This design was run with modified .lib files in place of the original ASAP7 PDK's. Gate delays, capacitances and power were changed (see the excerpt below), so these are not the results of the original ASAP7. The PDK's .lef, .gds and wire RC files are unchanged.

<file path="src/rtl/eth_rx.sv">
// rtl/eth_rx.sv - RMII receive deframer: preamble lock, address filter, FCS strip, CRC-32 check
// Two-stage datapath: dibits assemble into byte_q, completed bytes are consumed one cycle later.
module eth_rx #(
  parameter logic [47:0] pMac_Addr     = 48'h000000000000,
  parameter int unsigned pMin_Preamble = 8,
  parameter int unsigned pMin_Bytes    = 64,
  parameter int unsigned pMax_Bytes    = 1518
) (
  input  logic        Clk,
  input  logic        Rst_n,
  input  logic [1:0]  Rxd,
  input  logic        Crs_Dv,
  output logic [7:0]  Eth_Byte,
  output logic        Eth_Byte_Valid,
  output logic [47:0] Rx_Src_Addr,
  output logic [15:0] Rx_Len_Type,
  output logic        Eth_Pkt_Done,
  output logic        Eth_Pkt_Err
);

  typedef enum logic [2:0] {
    IDLE, PREAMBLE, DEST, SRC, LEN_TYPE, DATA, DROP, EOF
  } state_t;

  state_t           state_q;
  logic [1:0]       rxd_q;
  logic             crs_q;
  logic [7:0]       pre_cnt_q;
  logic [1:0]       dibit_q;
  logic [7:0]       byte_q;
  logic             byte_rdy_q;
  logic [10:0]      byte_cnt_q;
  logic [31:0]      crc_q;
  logic [39:0]      addr_sh_q;
  logic [3:0][7:0]  dly_q;
  logic [2:0]       fill_q;
  logic [7:0]       eth_byte_q;
  logic             eth_byte_vld_q;
  logic [47:0]      src_addr_q;
  logic [15:0]      len_type_q;
  logic             done_q;
  logic             err_q;

  function automatic logic [31:0] crc_byte(input logic [31:0] c, input logic [7:0] d);
    logic [31:0] r;
    r = c ^ {24'd0, d};
    for (int i = 0; i < 8; i++) begin
      r = r[0] ? ((r >> 1) ^ 32'hEDB88320) : (r >> 1);
    end
    return r;
  endfunction

  logic        rx_state;
  logic        byte_proc;
  logic [47:0] dest_full;
  logic        addr_ok;
  logic        ovf;
  logic        accepted;
  logic        eof;
  logic [10:0] cnt_next;

  assign rx_state  = (state_q == DEST) || (state_q == SRC) ||
                     (state_q == LEN_TYPE) || (state_q == DATA);
  assign byte_proc = byte_rdy_q && rx_state;
  assign dest_full = {addr_sh_q, byte_q};
  assign addr_ok   = (dest_full == pMac_Addr) || (dest_full == 48'hFFFF_FFFF_FFFF);
  assign ovf       = byte_proc && (state_q == DATA) && (byte_cnt_q == 11'(pMax_Bytes));
  assign cnt_next  = (&byte_cnt_q) ? byte_cnt_q : byte_cnt_q + 11'd1;
  // A frame whose 6th destination byte matches on the same edge carrier drops still counts as accepted.
  assign accepted  = (state_q == SRC) || (state_q == LEN_TYPE) || (state_q == DATA) ||
                     ((state_q == DEST) && byte_proc && (byte_cnt_q == 11'd5) && addr_ok);
  assign eof       = !crs_q && rx_state;

  always_ff @(posedge Clk or negedge Rst_n) begin
    if (!Rst_n) begin
      state_q        <= IDLE;
      rxd_q          <= 2'b00;
      crs_q          <= 1'b0;
      pre_cnt_q      <= 8'd0;
      dibit_q        <= 2'd0;
      byte_q         <= 8'd0;
      byte_rdy_q     <= 1'b0;
      byte_cnt_q     <= 11'd0;
      crc_q          <= 32'hFFFF_FFFF;
      addr_sh_q      <= 40'd0;
      dly_q          <= '0;
      fill_q         <= 3'd0;
      eth_byte_q     <= 8'd0;
      eth_byte_vld_q <= 1'b0;
      src_addr_q     <= 48'd0;
      len_type_q     <= 16'd0;
      done_q         <= 1'b0;
      err_q          <= 1'b0;
    end else begin
      rxd_q          <= Rxd;
      crs_q          <= Crs_Dv;
      eth_byte_vld_q <= 1'b0;
      done_q         <= 1'b0;
      err_q          <= 1'b0;
      byte_rdy_q     <= 1'b0;

      if (rx_state && crs_q) begin
        byte_q     <= {rxd_q, byte_q[7:2]};
        dibit_q    <= dibit_q + 2'd1;
        byte_rdy_q <= (dibit_q == 2'd3);
      end

      if (byte_proc) begin
        crc_q      <= crc_byte(crc_q, byte_q);
        byte_cnt_q <= cnt_next;
        addr_sh_q  <= {addr_sh_q[31:0], byte_q};
      end

      case (state_q)
        IDLE: begin
          if (crs_q) begin
            if (rxd_q == 2'b01) begin
              state_q   <= PREAMBLE;
              pre_cnt_q <= 8'd1;
            end else begin
              state_q <= DROP;
            end
          end
        end
        PREAMBLE: begin
          if (!crs_q) begin
            state_q <= IDLE;
          end else begin
            case (rxd_q)
              2'b01: if (pre_cnt_q != 8'hFF) pre_cnt_q <= pre_cnt_q + 8'd1;
              2'b11: begin
                if (pre_cnt_q >= 8'(pMin_Preamble)) begin
                  state_q    <= DEST;
                  crc_q      <= 32'hFFFF_FFFF;
                  dibit_q    <= 2'd0;
                  byte_cnt_q <= 11'd0;
                  fill_q     <= 3'd0;
                end else begin
                  state_q <= DROP;
                end
              end
              default: state_q <= DROP;
            endcase
          end
        end
        DEST: begin
          if (byte_proc && (byte_cnt_q == 11'd5)) state_q <= addr_ok ? SRC : DROP;
        end
        SRC: begin
          if (byte_proc && (byte_cnt_q == 11'd11)) begin
            src_addr_q <= {addr_sh_q, byte_q};
            state_q    <= LEN_TYPE;
          end
        end
        LEN_TYPE: begin
          if (byte_proc && (byte_cnt_q == 11'd13)) begin
            len_type_q <= {addr_sh_q[7:0], byte_q};
            state_q    <= DATA;
          end
        end
        DATA: begin
          if (ovf) begin
            done_q  <= 1'b1;
            err_q   <= 1'b1;
            fill_q  <= 3'd0;
            state_q <= DROP;
          end else if (byte_proc) begin
            // Four bytes of lag means the trailing FCS is still in the line when carrier drops.
            dly_q <= {dly_q[2:0], byte_q};
            if (fill_q == 3'd4) begin
              eth_byte_q     <= dly_q[3];
              eth_byte_vld_q <= 1'b1;
            end else begin
              fill_q <= fill_q + 3'd1;
            end
          end
        end
        DROP: begin
          if (!crs_q) state_q <= IDLE;
        end
        EOF: begin
          done_q  <= 1'b1;
          err_q   <= (dibit_q != 2'd0) || (byte_cnt_q < 11'(pMin_Bytes)) ||
                     (crc_q != 32'hDEBB20E3) || (byte_cnt_q < 11'd15);
          fill_q  <= 3'd0;
          state_q <= IDLE;
        end
        default: state_q <= IDLE;
      endcase

      if (eof && !ovf) state_q <= accepted ? EOF : IDLE;
    end
  end

  assign Eth_Byte       = eth_byte_q;
  assign Eth_Byte_Valid = eth_byte_vld_q;
  assign Rx_Src_Addr    = src_addr_q;
  assign Rx_Len_Type    = len_type_q;
  assign Eth_Pkt_Done   = done_q;
  assign Eth_Pkt_Err    = err_q;

endmodule

</file>
<file path="config.mk">
export PLATFORM = asap7
export DESIGN_NAME = eth_rx
export DESIGN_NICKNAME = d
export VERILOG_FILES = /design/src/rtl/eth_rx.sv
export SDC_FILE = /design/constraint.sdc
export NUM_CORES = 1
export LEC_CHECK = 0
export ABC_AREA = 1
export BUFFER_PORTS_ARGS = -buffer_cell BUFx2_ASAP7_75t_R
export CORE_MARGIN = 2.5
export CORE_UTILIZATION = 30
export CORNER = WC
export DETAILED_ROUTE_END_ITERATION = 10
export SKIP_LAST_GASP = 1
export SYNTH_ARGS = -nofsm -noshare
export SYNTH_HDL_FRONTEND = slang
export SYNTH_SLANG_ARGS = --single-unit
export WC_NLDM_LIB_FILES = /design/modified/asap7sc7p5t_AO_RVT_SS_nldm_211120.lib /design/modified/asap7sc7p5t_INVBUF_RVT_SS_nldm_220122.lib /design/modified/asap7sc7p5t_OA_RVT_SS_nldm_211120.lib /design/modified/asap7sc7p5t_SIMPLE_RVT_SS_nldm_211120.lib /design/modified/asap7sc7p5t_SEQ_RVT_SS_nldm_220123.lib
</file>
<file path="constraint.sdc">
# times in ps, capacitances in fF
create_clock -name Clk -period 1840 [get_ports Clk]
set_input_delay 276 -clock Clk [delete_from_list [all_inputs] [get_ports Clk]]
set_output_delay 276 -clock Clk [all_outputs]
set_load 0.5 [all_outputs]
</file>
<file path="asap7_excerpts/config.mk">
# From asap7/config.mk (excerpt)
# The design's config.mk overrides what is set with ?=.
export DONT_USE_CELLS          = *x1p*_ASAP7* *xp*_ASAP7*
export DONT_USE_CELLS          += SDF* ICG*
export IO_PLACER_H             ?= M4
export IO_PLACER_V             ?= M5
export MIN_ROUTING_LAYER       ?= M2
export MIN_CLK_ROUTING_LAYER   ?= M4
export MAX_ROUTING_LAYER       ?= M7
</file>
<file path="asap7_excerpts/tech.lef">
# From asap7/lef/asap7_tech_1x_201209.lef (excerpt)
LAYER M2
  TYPE ROUTING ;
  DIRECTION HORIZONTAL ;
  WIDTH 0.018 ;
  PITCH 0.045 0.036 ;
END M2
LAYER M3
  TYPE ROUTING ;
  DIRECTION VERTICAL ;
  PITCH 0.036 ;
  WIDTH 0.018 ;
END M3
LAYER M4
  TYPE ROUTING ;
  DIRECTION HORIZONTAL ;
  PITCH 0.048 ;
  WIDTH 0.024 ;
END M4
LAYER M5
  TYPE ROUTING ;
  DIRECTION VERTICAL ;
  PITCH 0.048 ;
  WIDTH 0.024 ;
END M5
LAYER M6
  TYPE ROUTING ;
  DIRECTION HORIZONTAL ;
  PITCH 0.064 ;
  WIDTH 0.032 ;
END M6
LAYER M7
  TYPE ROUTING ;
  DIRECTION VERTICAL ;
  PITCH 0.064 ;
  WIDTH 0.032 ;
  TYPE ROUTING ;
  DIRECTION VERTICAL ;
END M7
# From asap7/lef/asap7sc7p5t_28_R_1x_220121a.lef (excerpt)
SITE asap7sc7p5t
  CLASS CORE ;
  SIZE 0.054 BY 0.270 ;
END asap7sc7p5t
</file>
<file path="asap7_excerpts/setRC.tcl">
# From asap7/setRC.tcl (excerpt)
# kohm/um and fF/um, for estimates until the routed wires are extracted.
set_layer_rc -layer M2 -resistance 4.62311E-02 -capacitance 1.84542E-01
set_layer_rc -layer M3 -resistance 3.63251E-02 -capacitance 1.53955E-01
set_layer_rc -layer M4 -resistance 2.03083E-02 -capacitance 1.89434E-01
set_layer_rc -layer M5 -resistance 1.93005E-02 -capacitance 1.71593E-01
set_layer_rc -layer M6 -resistance 1.18619E-02 -capacitance 1.76146E-01
set_layer_rc -layer M7 -resistance 1.25311E-02 -capacitance 1.47030E-01
set_wire_rc -signal -resistance 3.23151E-02 -capacitance 1.73323E-01
set_wire_rc -clock -resistance 5.13971E-02 -capacitance 1.44549E-01
</file>
<file path="asap7_excerpts/modified/cells.lib">
/* Modified .lib (not the original ASAP7 values) */
/* An excerpt, not the whole library; the values are the modified ones that the flow read. It holds,
   for a selection of cell families, the type with the most total area after synthesis (run 1). It
   also covers part of the worst setup path after synthesis (run 1). Delay tables are given for some
   arcs of that path, cut to the rows and columns near its slews and loads. The other tables are
   samples, cut to their first index points. All files have the units and conditions of the first.
   Other cells, attributes and tables are omitted. */
/* /design/modified/asap7sc7p5t_AO_RVT_SS_nldm_211120.lib (modified) */
library (asap7sc7p5t_AO_RVT_SS_nldm_211120) {
  delay_model : table_lookup;
  capacitive_load_unit (1,ff);
  leakage_power_unit : "1pW";
  time_unit : "1ps";
  voltage_unit : "1V";
  input_threshold_pct_fall : 50;
  input_threshold_pct_rise : 50;
  nom_voltage : 0.63;
  output_threshold_pct_fall : 50;
  output_threshold_pct_rise : 50;
  slew_lower_threshold_pct_fall : 10;
  slew_lower_threshold_pct_rise : 10;
  slew_upper_threshold_pct_fall : 90;
  slew_upper_threshold_pct_rise : 90;
  lu_table_template (delay_template_7x7_x1) {
    variable_1 : input_net_transition;
    variable_2 : total_output_net_capacitance;
  }
  power_lut_template (power_template_7x7_x1) {
    variable_1 : input_transition_time;
    variable_2 : total_output_net_capacitance;
  }
  cell (AO21x1_ASAP7_75t_R) {
    area : 0.08748;
    leakage_power () {
      value : 1866.82;
    }
    pin (Y) {
      direction : output;
      function : "(A1 * A2) + (B)";
      max_capacitance : 46.08;
      timing () {
        related_pin : "A1";
        timing_sense : positive_unate;
        timing_type : combinational;
        cell_rise (delay_template_7x7_x1) {
          index_1 ("5, 10, 20");
          index_2 ("0.72, 1.44");
          values ( \
            "39.2486, 47.6005", \
            "41.2571, 49.6139", \
            "45.1418, 53.444" \
          );
        }
      }
      internal_power () {
        related_pin : "B";
        when : "(!A1 * !A2)";
        rise_power (power_template_7x7_x1) {
          index_1 ("5, 10");
          index_2 ("0.72, 1.44");
          values ( \
            "0.075962, 0.0784539", \
            "0.0737616, 0.07635" \
          );
        }
      }
    }
    pin (A1) {
      direction : input;
      capacitance : 0.653423;
    }
    pin (A2) {
      direction : input;
      capacitance : 0.67088;
    }
    pin (B) {
      direction : input;
      capacitance : 0.672009;
    }
  }
}
/* /design/modified/asap7sc7p5t_INVBUF_RVT_SS_nldm_220122.lib (modified) */
library (asap7sc7p5t_INVBUF_RVT_SS_nldm_211120) {
  lu_table_template (delay_template_7x7_x1) {
    variable_1 : input_net_transition;
    variable_2 : total_output_net_capacitance;
  }
  cell (BUFx2_ASAP7_75t_R) {
    area : 0.0729;
    leakage_power () {
      value : 1395.57;
    }
    pin (Y) {
      direction : output;
      function : "A";
      max_capacitance : 92.16;
    }
    pin (A) {
      direction : input;
      capacitance : 0.501435;
    }
  }
  cell (BUFx4f_ASAP7_75t_R) {
    area : 0.11664;
    pin (Y) {
      direction : output;
      function : "A";
      max_capacitance : 184.32;
      timing () {
        related_pin : "A";
        timing_sense : positive_unate;
        timing_type : combinational;
        cell_fall (delay_template_7x7_x1) {
          index_1 ("80, 160, 320");
          index_2 ("5.76, 11.52, 23.04");
          values ( \
            "88.723, 102.04, 126.098", \
            "112.169, 126.36, 150.805", \
            "142.593, 157.813, 182.988" \
          );
        }
      }
    }
    pin (A) {
      direction : input;
      capacitance : 0.939126;
    }
  }
  cell (INVx1_ASAP7_75t_R) {
    area : 0.04374;
    leakage_power () {
      value : 417.223;
    }
    pin (Y) {
      direction : output;
      function : "!A";
      max_capacitance : 46.08;
    }
    pin (A) {
      direction : input;
      capacitance : 0.64243;
    }
  }
  cell (INVx2_ASAP7_75t_R) {
    area : 0.05832;
    pin (Y) {
      direction : output;
      function : "!A";
      max_capacitance : 92.16;
      timing () {
        related_pin : "A";
        timing_sense : negative_unate;
        timing_type : combinational;
        cell_rise (delay_template_7x7_x1) {
          index_1 ("80, 160");
          index_2 ("2.88, 5.76");
          values ( \
            "49.8366, 70.2176", \
            "65.9502, 94.3151" \
          );
        }
      }
    }
    pin (A) {
      direction : input;
      capacitance : 1.23139;
    }
  }
}
/* /design/modified/asap7sc7p5t_OA_RVT_SS_nldm_211120.lib (modified) */
library (asap7sc7p5t_OA_RVT_SS_nldm_211120) {
  lu_table_template (delay_template_7x7_x1) {
    variable_1 : input_net_transition;
    variable_2 : total_output_net_capacitance;
  }
  cell (OAI21x1_ASAP7_75t_R) {
    area : 0.11664;
    leakage_power () {
      value : 1317.35;
    }
    pin (Y) {
      direction : output;
      function : "(!A1 * !A2) + (!B)";
      max_capacitance : 46.08;
      timing () {
        related_pin : "A2";
        timing_sense : negative_unate;
        timing_type : combinational;
        cell_rise (delay_template_7x7_x1) {
          index_1 ("20, 40");
          index_2 ("5.76, 11.52");
          values ( \
            "65.3907, 112.106", \
            "71.8639, 118.609" \
          );
        }
      }
    }
    pin (A1) {
      direction : input;
      capacitance : 1.25445;
    }
    pin (A2) {
      direction : input;
      capacitance : 1.06673;
    }
    pin (B) {
      direction : input;
      capacitance : 1.42442;
    }
  }
}
/* /design/modified/asap7sc7p5t_SIMPLE_RVT_SS_nldm_211120.lib (modified) */
library (asap7sc7p5t_SIMPLE_RVT_SS_nldm_211120) {
  lu_table_template (delay_template_7x7_x1) {
    variable_1 : input_net_transition;
    variable_2 : total_output_net_capacitance;
  }
  power_lut_template (power_template_7x7_x1) {
    variable_1 : input_transition_time;
    variable_2 : total_output_net_capacitance;
  }
  cell (AND2x2_ASAP7_75t_R) {
    area : 0.08748;
    leakage_power () {
      value : 2235.88;
    }
    pin (Y) {
      direction : output;
      function : "(A * B)";
      max_capacitance : 92.16;
      timing () {
        related_pin : "B";
        timing_sense : positive_unate;
        timing_type : combinational;
        cell_rise (delay_template_7x7_x1) {
          index_1 ("20, 40, 80, 160");
          index_2 ("1.44, 2.88, 5.76");
          values ( \
            "34.8341, 40.8406, 51.4566", \
            "41.5038, 47.4858, 58.0785", \
            "51.2707, 57.4293, 68.2252", \
            "64.6984, 71.1059, 81.7186" \
          );
        }
      }
    }
    pin (A) {
      direction : input;
      capacitance : 0.496721;
    }
    pin (B) {
      direction : input;
      capacitance : 0.544331;
    }
  }
  cell (NAND2x1_ASAP7_75t_R) {
    area : 0.08748;
    leakage_power () {
      value : 795.522;
    }
    pin (Y) {
      direction : output;
      function : "(!A) + (!B)";
      max_capacitance : 46.08;
      timing () {
        related_pin : "B";
        timing_sense : negative_unate;
        timing_type : combinational;
        cell_rise (delay_template_7x7_x1) {
          index_1 ("40, 80, 160");
          index_2 ("0.72, 1.44, 2.88");
          values ( \
            "39.7415, 50.5468, 67.4627", \
            "52.9297, 67.617, 90.5159", \
            "70.9877, 91.2902, 123.037" \
          );
        }
      }
    }
    pin (A) {
      direction : input;
      capacitance : 1.04514;
    }
    pin (B) {
      direction : input;
      capacitance : 1.04462;
    }
  }
  cell (NOR2x1_ASAP7_75t_R) {
    area : 0.08748;
    leakage_power () {
      value : 1690.66;
    }
    pin (Y) {
      direction : output;
      function : "(!A * !B)";
      max_capacitance : 46.08;
    }
    pin (A) {
      direction : input;
      capacitance : 1.19406;
    }
    pin (B) {
      direction : input;
      capacitance : 1.21368;
    }
  }
  cell (NOR2x2_ASAP7_75t_R) {
    area : 0.1458;
    pin (Y) {
      direction : output;
      function : "(!A * !B)";
      max_capacitance : 92.16;
      timing () {
        related_pin : "B";
        timing_sense : negative_unate;
        timing_type : combinational;
        cell_fall (delay_template_7x7_x1) {
          index_1 ("40, 80, 160");
          index_2 ("5.76, 11.52");
          values ( \
            "50.1258, 70.8318", \
            "68.4478, 93.2937", \
            "94.6116, 128.965" \
          );
        }
      }
    }
    pin (A) {
      direction : input;
      capacitance : 2.29887;
    }
    pin (B) {
      direction : input;
      capacitance : 2.44757;
    }
  }
  cell (OR3x1_ASAP7_75t_R) {
    area : 0.08748;
    leakage_power () {
      value : 877.27;
    }
    pin (Y) {
      direction : output;
      function : "(A) + (B) + (C)";
      max_capacitance : 46.08;
      timing () {
        related_pin : "A";
        timing_sense : positive_unate;
        timing_type : combinational;
        cell_rise (delay_template_7x7_x1) {
          index_1 ("5, 10");
          index_2 ("0.72, 1.44, 2.88");
          values ( \
            "21.3684, 26.7817, 37.1549", \
            "23.3056, 28.7456, 39.1676" \
          );
        }
      }
    }
    pin (A) {
      direction : input;
      capacitance : 0.560163;
    }
    pin (B) {
      direction : input;
      capacitance : 0.521121;
    }
    pin (C) {
      direction : input;
      capacitance : 0.521652;
    }
  }
  cell (TIEHIx1_ASAP7_75t_R) {
    area : 0.04374;
    leakage_power () {
      value : 0.84639;
    }
    pin (H) {
      direction : output;
      function : "1";
    }
  }
  cell (XOR2x2_ASAP7_75t_R) {
    area : 0.16038;
    leakage_power () {
      value : 3851.09;
    }
    pin (Y) {
      direction : output;
      function : "(A * !B) + (!A * B)";
      max_capacitance : 92.16;
      timing () {
        related_pin : "A";
        timing_sense : positive_unate;
        timing_type : combinational;
        when : "!B";
        cell_rise (delay_template_7x7_x1) {
          index_1 ("5, 10, 20");
          index_2 ("1.44, 2.88");
          values ( \
            "36.2842, 42.9908", \
            "37.8841, 44.5763", \
            "40.6402, 47.3322" \
          );
        }
      }
      internal_power () {
        related_pin : "B";
        when : "!A";
        rise_power (power_template_7x7_x1) {
          index_1 ("5, 10, 20");
          index_2 ("1.44, 2.88, 5.76");
          values ( \
            "0.12523, 0.12906, 0.133365", \
            "0.124461, 0.128137, 0.132477", \
            "0.123422, 0.126951, 0.131209" \
          );
        }
      }
    }
    pin (A) {
      direction : input;
      capacitance : 0.957398;
    }
    pin (B) {
      direction : input;
      capacitance : 1.01831;
    }
  }
}
/* /design/modified/asap7sc7p5t_SEQ_RVT_SS_nldm_220123.lib (modified) */
library (asap7sc7p5t_SEQ_RVT_SS_nldm_220123) {
  lu_table_template (delay_template_7x7) {
    variable_1 : input_net_transition;
    variable_2 : total_output_net_capacitance;
  }
  power_lut_template (passive_power_template_7x1) {
    variable_1 : input_transition_time;
  }
  cell (DFFASRHQNx1_ASAP7_75t_R) {
    area : 0.37908;
    leakage_power () {
      value : 3363.69;
    }
    pin (QN) {
      direction : output;
      function : "IQN";
      max_capacitance : 46.08;
      timing () {
        related_pin : "CLK";
        timing_sense : non_unate;
        timing_type : rising_edge;
        cell_fall (delay_template_7x7) {
          index_1 ("5, 10");
          index_2 ("2.88, 5.76, 11.52");
          values ( \
            "141.296, 169.244, 213.67", \
            "143.82, 171.749, 216.224" \
          );
        }
      }
    }
    pin (CLK) {
      direction : input;
      capacitance : 0.403603;
      internal_power () {
        when : "(!D * !RESETN * !SETN * !QN)";
        rise_power (passive_power_template_7x1) {
          index_1 ("5, 10, 20");
          values ( \
            "0.17406, 0.172771, 0.170729" \
          );
        }
      }
    }
    pin (D) {
      direction : input;
      capacitance : 0.490864;
    }
    pin (RESETN) {
      direction : input;
      capacitance : 0.654743;
    }
    pin (SETN) {
      direction : input;
      capacitance : 0.954561;
    }
    ff (IQN,IQNN) {
      clear : "!SETN";
      clocked_on : "CLK";
      next_state : "!D";
      preset : "!RESETN";
    }
  }
}
</file>
(results with the modified .lib)
== The excerpt's cells in the synthesized netlist (run 1) ==
{| class="wikitable"
|+ Cells by type
! cell !! count !! area (sq um)
|-
| DFFASRHQNx1 || 218 || 82.639
|-
| AO21x1 || 185 || 16.184
|-
| XOR2x2 || 65 || 10.425
|-
| AND2x2 || 113 || 9.885
|-
| INVx1 || 214 || 9.360
|-
| NOR2x1 || 103 || 9.010
|-
| OAI21x1 || 36 || 4.199
|-
| NAND2x1 || 34 || 2.974
|-
| BUFx2 || 28 || 2.041
|-
| OR3x1 || 13 || 1.137
|-
| BUFx4f || 2 || 0.233
|-
| INVx2 || 3 || 0.175
|-
| NOR2x2 || 1 || 0.146
|-
| TIEHIx1 || 1 || 0.044
|-
| types not in the excerpt (17) || 194 || 19.566
|-
| total || 1,210 || 168.020
|}

== Worst setup path after synthesis (run 1), arc by arc ==
Ideal clock, no wire load.

* Path type: reg2reg
* Launch clock arrival: 0.0 ps

{| class="wikitable"
|+ Arcs
! cell !! arc !! edge in and out !! slew at the input (ps) !! load capacitance (fF) !! arc delay (ps)
|-
| DFFASRHQNx1 || CLK->QN || rise->fall || 0.0 || 5.09 || 160.3
|-
| INVx2 || A->Y || fall->rise || 109.9 || 4.56 || 69.5
|-
| AND2x2 || B->Y || rise->rise || 85.6 || 1.74 || 53.5
|-
| AND2x2 || B->Y || rise->rise || 24.3 || 2.02 || 38.7
|-
| NAND2x2 || A->Y || rise->fall || 25.8 || 1.62 || 27.5
|-
| OAI21x1 || A2->Y || fall->rise || 36.5 || 7.01 || 80.8
|-
| NOR2x2 || B->Y || rise->fall || 140.6 || 8.20 || 101.9
|-
| BUFx4f || A->Y || fall->fall || 107.7 || 7.76 || 101.6
|-
| NAND2x1 || B->Y || fall->rise || 49.5 || 0.65 || 41.7
|-
| OA21x2 || B->Y || rise->rise || 60.8 || 0.49 || 52.0
|}

* Arrival time: 727.4 ps
* Required time: 1,791.5 ps
* Slack: 1,064.1 ps

(results with the modified .lib)
==> qor.txt, run 1 <==
==================================================================================
Slew at the pin closest to its max-slew limit                               279 ps
Remaining Overflow, GRT                                                          0
Violation count after the first detailed-routing iteration                     317
Slew Limit Fails                                                                 0
Required time of the critical path                                         2001 ps
Effective utilization at floorplan                                           0.307
Port Buffer Count                                                               79
Via count of the first global-routing pass                                   9,706
Power density over cell area                                          2410 nW/um^2
Final Cycle Share                                                            0.581
Worst-path fanout max                                                           28
RSZ-0062 raised after global routing                                            no
Gp weighted congestion                                                       0.536
Count of synthesis-stage warnings from yosys                                     1
Remaining design rule violation count                                            0
DR vias/cell                                                                  6.59
Post-Synthesis Cell Area                                                  168 um^2
Post-route minimum period                                                  1069 ps
Final Total Pwr                                                           0.461 mW
Fin Clk Skew                                                               17.2 ps
Startpoint kind of the worst setup timing path                           flip-flop
Synth cell types                                                                31
Wire length on M3                                                          1640 um
Maximum number of pins on one net before global-route repair                    57
Number of sinks on the clock net                                               218
Final count of hold timing violations                                            0
Number of H-tree branching levels                                                1
Number of placed instances, taps included                                    1,648
Lkg Pwr                                                                    1870 nW
Critical Path Most Common Cell                                              AND2x2
Critical path buffer and inverter count                                          2
Via count                                                                   11,017
Post-layout instance count excluding filler cells                            1,671
Maximum number of buffers from clock root to sink                                3
Share of post-route cells with drive strength above 1                        0.238
Residual antenna-violating net count after detailed routing                      0
Slowest stage cell, crit path                                          DFFASRHQNx1
Worst min-delay path category                                         input port to flip-flop
CTS Root Cell                                                                BUFx8
Top-level port count                                                            80
Hold bufs inserted after CTS                                                     0
FP Rows                                                                         86
Sequential share of the synthesized area                                     0.492
Nature of the critical path endpoint                                     flip-flop
Die area                                                                  822 um^2
Wirelength per Cell                                                        2.13 um
Peak supply drop                                                           1270 uV
CTS buffer count                                                                14
Most frequent cells in the layout                                     DFFASRHQNx1 (218), TIEHIx1 (218), INVx1 (213)
Layout-stage area growth over the synthesis result                           13.8%
Setup TNS                                                                     0 ps
Synthesized flop and latch total                                               218
Worst-case headroom to the max-slew limit                                    0.128
Family of cells with the greatest summed delay on the critical path   simple AND/OR/NAND/NOR gates
DR pass1 iterations                                                              4
Core Area                                                                 548 um^2
Final nets                                                                   1,497
Number of buffers inserted by post-CTS setup repair                              0
Highest cell delay on the worst timing path                                 186 ps
Sum of routed wire length over all layers                                  3550 um
Clock insertion delay at the later pin of the skew report                   209 ps
DIE WIDTH                                                                  28.7 um
Ant diodes                                                                       0
Post_cts resized                                                                 0
Gate count after technology mapping                                          1,210
All-Layer GR Usage                                                          0.0510
Result of the run                                                     finished, final reports clean
Routed M4 length                                                            302 um
Number of maximum-capacitance violations                                         0
Detailed placement HPWL                                                    2620 um
Clock-pin slew on the worst setup and hold paths                             38 ps
First-pass GRT wire length                                                 5510 um
Setup-failing EPs final                                                          0
Synthesized area per cell                                               0.139 um^2
Critical path start-end classification                                flip-flop to flip-flop
M2 routed wirelength after detailed routing                                1530 um
CTS tree                                                                      done
Peak Freq                                                                  936 MHz
Chip height                                                                28.7 um
Cells along the critical path                                         INVx3 -> AND2x2 -> AND2x2 -> NAND2x2 -> OAI21x1 -> NOR2x2 -> BUFx3 -> NAND2x1 -> OA21x2
Critical path data arrival time                                            1230 ps
==================================================================================
## through the flow
| stage | setup WS, ps | area, um^2 | util | hold slack [ps] |
|---|---|---|---|---|
| global placement | 793 | 186 | 0.339 | 119 |
| floorplan | 1064 | 178 | - | 112 |
| global route | 727 | 191 | 0.349 | 59.6 |
| CTS | 767 | 191 | 0.349 | 66.2 |
| finish | 771 | 191 | 0.349 | 73.1 |
| detailed placement | 780 | 186 | 0.339 | 119 |
## final timing paths
check,start,end,slack (ps),depth (start not counted)
worst min-delay path,Crs_Dv,crs_q,73,1
worst min register to register,dly_q[15],dly_q[15],118,1
min in group asynchronous,Rst_n,Rx_Len_Type[15],88,1
worst max register to register,byte_rdy_q,dly_q[13],771,9
worst max-delay path,byte_rdy_q,dly_q[13],771,9
max in group asynchronous,Rst_n,Rx_Src_Addr[43],1254,3
## logic make-up after synthesis
group	synth area share
XOR/XNOR	0.0706
buffers and inverters	0.0812
AO/OA/AOI/OAI	0.156
flip-flops	0.492
other	0.000260
AND/OR/NAND/NOR	0.200
## synthesized netlist by cell type
cell type	instances	share of area
AND2x2	113	0.059
INVx2	3	0.0010
AO21x1	185	0.096
OA22x2	1	0.00087
INVx1	214	0.056
OA21x2	21	0.013
OA221x2	1	0.0014
XOR2x2	65	0.062
BUFx4f	2	0.0014
AND4x1	12	0.0073
OA211x2	5	0.0035
AOI21x1	10	0.0069
OR2x2	5	0.0026
NOR2x1	103	0.054
NAND2x1	34	0.018
NAND2x2	1	0.00087
BUFx3	11	0.0057
XNOR2x2	9	0.0086
OR3x1	13	0.0068
OR5x1	1	0.00069
DFFASRHQNx1	218	0.49
TIEHIx1	1	0.00026
BUFx2	28	0.012
AND3x1	93	0.048
AO21x2	12	0.0073
BUFx6f	6	0.0052
AO32x1	1	0.00069
OAI21x1	36	0.025
AND5x1	4	0.0028
AO221x1	1	0.00087
NOR2x2	1	0.00087
## cell type report
| cell class | instances | area [um^2] |
|---|---|---|
| Tap cell | 172 | 5.02 |
| Fill cell | 2596 | 357 |
| Sequential cell | 218 | 82.6 |
| Tie cell | 218 | 9.54 |
| Inverter | 217 | 9.59 |
| Timing Repair Buffer | 96 | 7.36 |
| Clock inverter | 5 | 0.408 |
| Clock buffer | 18 | 4.97 |
| Multi-Input combinational cell | 727 | 71.7 |
## state kept, by name, indices dropped and copies added, names as in the netlist, 11 cells and up
name	cells
Rx_Src_Addr	48
addr_sh_q	40
crc_q	32
dly_q	32
Rx_Len_Type	16
byte_cnt_q	11
## power breakdown
part / internal, mW / total, mW / switching, mW
Clock: 0.0364 / 0.0748 / 0.0383
Sequential: 0.0932 / 0.116 / 0.0229
Combinational: 0.132 / 0.270 / 0.136
## worst register-to-register path, stage by stage (launching register included)
cell and delay (ps):
DFFASRHQNx1 186, INVx3 127, AND2x2 73, AND2x2 41, NAND2x2 30, OAI21x1 88
NOR2x2 151, BUFx3 183, NAND2x1 82, OA21x2 59
## routing by layer
metal  vias to the layer above  share of wire  GRT usage
M7                           -              0          0
M3                         542           0.46     0.0972
M2                        6268           0.43      0.129
M5                           0          0.023    0.00860
M6                           0              0          0
M4                          61          0.085     0.0138
M1                        4146              -          -
Note: power is estimated with default switching activity, not from simulation.
==> run 2: changes to the inputs <==
Clock period 1840 ps to 1120 ps, I/O delays scaled along.
(results with the modified .lib)
==> qor.txt, run 2 (synthesized netlist as in run 1, its figures left out) <==
==================================================================================
M2 routed wirelength after detailed routing                                1500 um
Setup TNS                                                                     0 ps
CTS tree                                                                      done
Endpoint of the worst register-to-register path                       Rx_Src_Addr[45]
Via count                                                                   11,062
Power density over cell area                                          3920 nW/um^2
Clock insertion delay at the later pin of the skew report                   212 ps
Port Buffer Count                                                               79
Critical path data arrival time                                            1139 ps
Violation count after the first detailed-routing iteration                     315
Peak Freq                                                                 1060 MHz
Worst-path fanout max                                                           21
Core Area                                                                 548 um^2
Result of the run                                                     finished, final reports clean
Nature of the critical path endpoint                                     flip-flop
Setup-failing EPs final                                                          0
CTS Root Cell                                                                BUFx8
Worst min-delay path category                                         input port to flip-flop
Detailed placement HPWL                                                    2630 um
Die area                                                                  822 um^2
Via count of the first global-routing pass                                   9,978
Hold-critical path endpoint                                               rxd_q[0]
CTS buffer count                                                                14
All-Layer GR Usage                                                          0.0508
Number of sinks on the clock net                                               218
Share of post-route cells with drive strength above 1                        0.241
Top sig layer                                                                   M5
Critical path buffer and inverter count                                          2
Cells along the critical path                                         INVx3 -> AND2x2 -> AND4x1 -> BUFx5 -> NOR2x1 -> AO21x1
Worst-case headroom to the max-slew limit                                   0.0399
First-pass GRT wire length                                                 5510 um
DIE WIDTH                                                                  28.7 um
Number of placed instances, taps included                                    1,649
DR vias/cell                                                                  6.60
Fin Clk Skew                                                               22.5 ps
Origin of the worst min-delay path                                          Rxd[0]
Count of cells along the worst register-to-register path                         6
Number of maximum-capacitance violations                                         0
Lkg Pwr                                                                    1880 nW
Clock-pin slew on the worst setup and hold paths                             40 ps
Number of buffers inserted by post-CTS setup repair                              0
Residual antenna-violating net count after detailed routing                      0
Most frequent cells in the layout                                     DFFASRHQNx1 (218), TIEHIx1 (218), INVx1 (213)
RSZ-0062 raised after global routing                                            no
Peak supply drop                                                           2040 uV
Slew at the pin closest to its max-slew limit                               307 ps
Slew Limit Fails                                                                 0
Layout-stage area growth over the synthesis result                           14.0%
Final Cycle Share                                                            0.841
Sum of routed wire length over all layers                                  3530 um
Family of cells with the greatest summed delay on the critical path   simple AND/OR/NAND/NOR gates
Required time of the critical path                                         1316 ps
Number of instances on the worst hold path                                       2
Startpoint kind of the worst setup timing path                           flip-flop
Flip-flop count of the largest register, all copies and words added             48
FP Rows                                                                         86
Maximum number of pins on one net before global-route repair                    75
Final count of hold timing violations                                            0
Maximum number of buffers from clock root to sink                                3
Top-level port count                                                            80
Launch point of the critical path                                       byte_rdy_q
Post_cts resized                                                                 0
Post-layout instance count excluding filler cells                            1,676
Critical path start-end classification                                flip-flop to flip-flop
Ant diodes                                                                       0
Post-route minimum period                                                   942 ps
Chip height                                                                28.7 um
DR pass1 iterations                                                              4
Wire length on M3                                                          1660 um
Remaining Overflow, GRT                                                          0
Wirelength per Cell                                                        2.11 um
Routed M4 length                                                            277 um
Slowest stage cell, crit path                                          DFFASRHQNx1
Gp weighted congestion                                                       0.557
Number of H-tree branching levels                                                1
Highest cell delay on the worst timing path                                 189 ps
Final nets                                                                   1,502
Hold bufs inserted after CTS                                                     4
Effective utilization at floorplan                                           0.307
Remaining design rule violation count                                            0
Worst flop-to-flop path startpoint                                      byte_rdy_q
Setup slack of the most critical reg-to-reg path                            178 ps
==================================================================================
[run 2: area by class of cell]
class,instances,area (um^2)
inverters,217,9.59
repair buffers,101,7.92
multi-input cells,727,71.7
flip-flops and latches,218,82.6
tie cells,218,9.54
fillers,2653,356
clock buffers,18,4.80
clock inverters,5,0.350
well taps,172,5.02
[run 2: how the worst max path moves through the flow]
stage | to | slack [ps] | cells after the start
2_1_floorplan | dly_q[28] | 344 | 9
3_3_place_gp | Rx_Src_Addr[39] | 216 | 6
3_5_place_dp | Rx_Src_Addr[45] | 194 | 6
4_1_cts | Rx_Src_Addr[45] | 181 | 6
5_1_grt | Rx_Src_Addr[43] | 145 | 6
6_report | Rx_Src_Addr[45] | 178 | 6
[run 2: power breakdown]
group / internal [mW] / switching, mW
Sequential: 0.153 / 0.0371
Combinational: 0.218 / 0.223
Clock: 0.0576 / 0.0605
Total: 0.429 / 0.321
[run 2: per-layer routing]
layer / global-route usage / vias to the layer above
M2: 0.127 / 6334
M6: 0 / 0
M4: 0.0122 / 59
M1: - / 4156
M3: 0.0992 / 513
M7: 0 / -
M5: 0.00874 / 0
[run 2: metrics by stage]
stage	hold WS [ps]	total power [mW]	util	instance area, um^2	setup slack (ps)
floorplan	110	0.585	-	178	344
global placement	117	0.633	0.340	186	216
detailed placement	117	0.635	0.340	186	194
CTS	12.4	0.754	0.350	192	181
global route	6.97	0.784	0.350	192	145
finish	17.1	0.752	0.350	192	178
==> run 3: changes to the inputs <==
Clock period 1120 ps to 770 ps, I/O delays scaled along.
(results with the modified .lib)
==> qor.txt, run 3 (synthesized netlist as in run 1, its figures left out) <==
==================================================================================
Family of cells with the greatest summed delay on the critical path   simple AND/OR/NAND/NOR gates
Number of sinks on the clock net                                               218
Setup slack of the most critical reg-to-reg path                             30 ps
Slowest stage cell, crit path                                          DFFASRHQNx1
Maximum number of pins on one net before global-route repair                    55
Peak supply drop                                                           2980 uV
Result of the run                                                     finished, final reports clean
Clock-pin slew on the worst setup and hold paths                             37 ps
Worst-path fanout max                                                           21
Fin Clk Skew                                                               18.5 ps
Residual antenna-violating net count after detailed routing                      0
Final count of hold timing violations                                            0
Crit path depth                                                                  9
CTS Root Cell                                                                BUFx8
Wire length on M3                                                          1660 um
Slew Limit Fails                                                                 0
Critical path start-end classification                                flip-flop to flip-flop
All-Layer GR Usage                                                          0.0509
Peak Freq                                                                 1350 MHz
Required time of the critical path                                          930 ps
RSZ-0062 raised after global routing                                           yes
Die area                                                                  822 um^2
Worst-case headroom to the max-slew limit                                    0.155
Hold-critical path endpoint                                               rxd_q[1]
Nature of the critical path endpoint                                     flip-flop
Startpoint kind of the worst setup timing path                           flip-flop
Final Total Pwr                                                            1.10 mW
Routed M4 length                                                            326 um
Number of H-tree branching levels                                                1
Power density over cell area                                          5660 nW/um^2
First-pass GRT wire length                                                 5530 um
Core Area                                                                 548 um^2
Final Cycle Share                                                            0.961
Chip height                                                                28.7 um
M2 routed wirelength after detailed routing                                1480 um
Via count                                                                   11,057
Worst min-delay path category                                         input port to flip-flop
Critical Path Most Common Cell                                              AND2x2
Highest cell delay on the worst timing path                                 152 ps
Cell area after placement                                                 188 um^2
Setup-failing EPs final                                                          0
Origin of the worst min-delay path                                          Rxd[1]
Detailed placement HPWL                                                    2650 um
Worst flop-to-flop path startpoint                                      byte_rdy_q
Ant diodes                                                                       0
CTS tree                                                                      done
Share of post-route cells with drive strength above 1                        0.256
Area of all placed cells without fillers                                  194 um^2
FP Rows                                                                         86
Number of fill cells in the layout                                           2,593
Count of cells along the worst register-to-register path                         9
Clock insertion delay at the later pin of the skew report                   209 ps
Critical path buffer and inverter count                                          2
Effective utilization at floorplan                                           0.307
Slew at the pin closest to its max-slew limit                               270 ps
Endpoint of the worst register-to-register path                          dly_q[26]
Remaining design rule violation count                                            0
Wirelength per Cell                                                        2.08 um
Number of instances on the worst hold path                                       3
Sum of routed wire length over all layers                                  3540 um
Top-level port count                                                            80
Flip-flop count of the largest register, all copies and words added             48
Maximum number of buffers from clock root to sink                                3
Port Buffer Count                                                               79
Most frequent cells in the layout                                     DFFASRHQNx1 (218), TIEHIx1 (218), INVx1 (213)
DR vias/cell                                                                  6.48
CTS buffer count                                                                14
DR pass1 iterations                                                              4
Layout-stage area growth over the synthesis result                           15.6%
Number of maximum-capacitance violations                                         0
Top sig layer                                                                   M5
Lkg Pwr                                                                    1920 nW
Cells along the critical path                                         INVx3 -> AND2x2 -> AND2x2 -> NAND2x2 -> OAI21x1 -> NOR2x2 -> BUFx4f -> NAND2x1 -> OA21x2
Remaining Overflow, GRT                                                          0
Via count of the first global-routing pass                                  10,006
DIE WIDTH                                                                  28.7 um
Post-route minimum period                                                   740 ps
Final nets                                                                   1,532
Gp weighted congestion                                                       0.558
Post-layout util                                                             0.354
Violation count after the first detailed-routing iteration                     267
Critical path data arrival time                                             900 ps
==================================================================================
==> run 3: routing by layer <==
| metal | GRT usage | up-vias |
|---|---|---|
| M1 | - | 4216 |
| M2 | 0.126 | 6236 |
| M3 | 0.0987 | 538 |
| M4 | 0.0155 | 67 |
| M5 | 0.00711 | 0 |
| M6 | 0 | 0 |
| M7 | 0 | - |
==> run 3: per-stage QoR <==
stage	TNS (ps)	instances	setup WS (ps)	hold slack, ps
after floorplan	0	1427	0.774	57.2
after global placement	0	1672	24.5	116
after detailed placement	0	1672	21.8	120
after CTS	0	1703	8.61	7.00
after global routing	-3.44	1706	-2.66	3.97
final	0	1706	30.2	8.46
==> run 3: worst register-to-register path, stage by stage, from the launching register on <==
cell,delay [ps]
DFFASRHQNx1,152
INVx3,44
AND2x2,45
AND2x2,40
NAND2x2,29
OAI21x1,79
NOR2x2,68
BUFx4f,114
NAND2x1,66
OA21x2,55
==> run 3: worst max path at each step <==
stage	start	to
3_3_place_gp	byte_cnt_q[1]	dly_q[30]
4_1_cts	byte_cnt_q[1]	dly_q[30]
3_5_place_dp	byte_cnt_q[1]	dly_q[30]
5_1_grt	byte_rdy_q	dly_q[30]
2_1_floorplan	byte_rdy_q	dly_q[31]
6_report	byte_rdy_q	dly_q[26]
==> run 3: timing repair <==
| item | CTS | global route |
|---|---|---|
| setup buffers | 0 | 2 |
| setup endpoints to repair | 0 | 21 |
| hold buffers | 8 | 1 |
| endpoints found under the hold margin | 37 | 1 |
==> run 3: cell type report <==
| class | instances | area [um^2] | area share |
|---|---|---|---|
| flip-flops and latches | 218 | 82.6 | 0.425 |
| multi-input cells | 727 | 71.7 | 0.369 |
| repair buffers | 131 | 10.5 | 0.0543 |
| inverters | 217 | 9.59 | 0.0494 |
| tie cells | 218 | 9.54 | 0.0491 |
| clock buffers | 20 | 5.03 | 0.0259 |
| well taps | 172 | 5.02 | 0.0258 |
| clock inverters | 3 | 0.175 | 0.000901 |
==> run 3: where the power goes <==
group / switching, mW / internal, mW
registers: 0.0498 / 0.223
logic: 0.331 / 0.322
clock network: 0.0863 / 0.0860
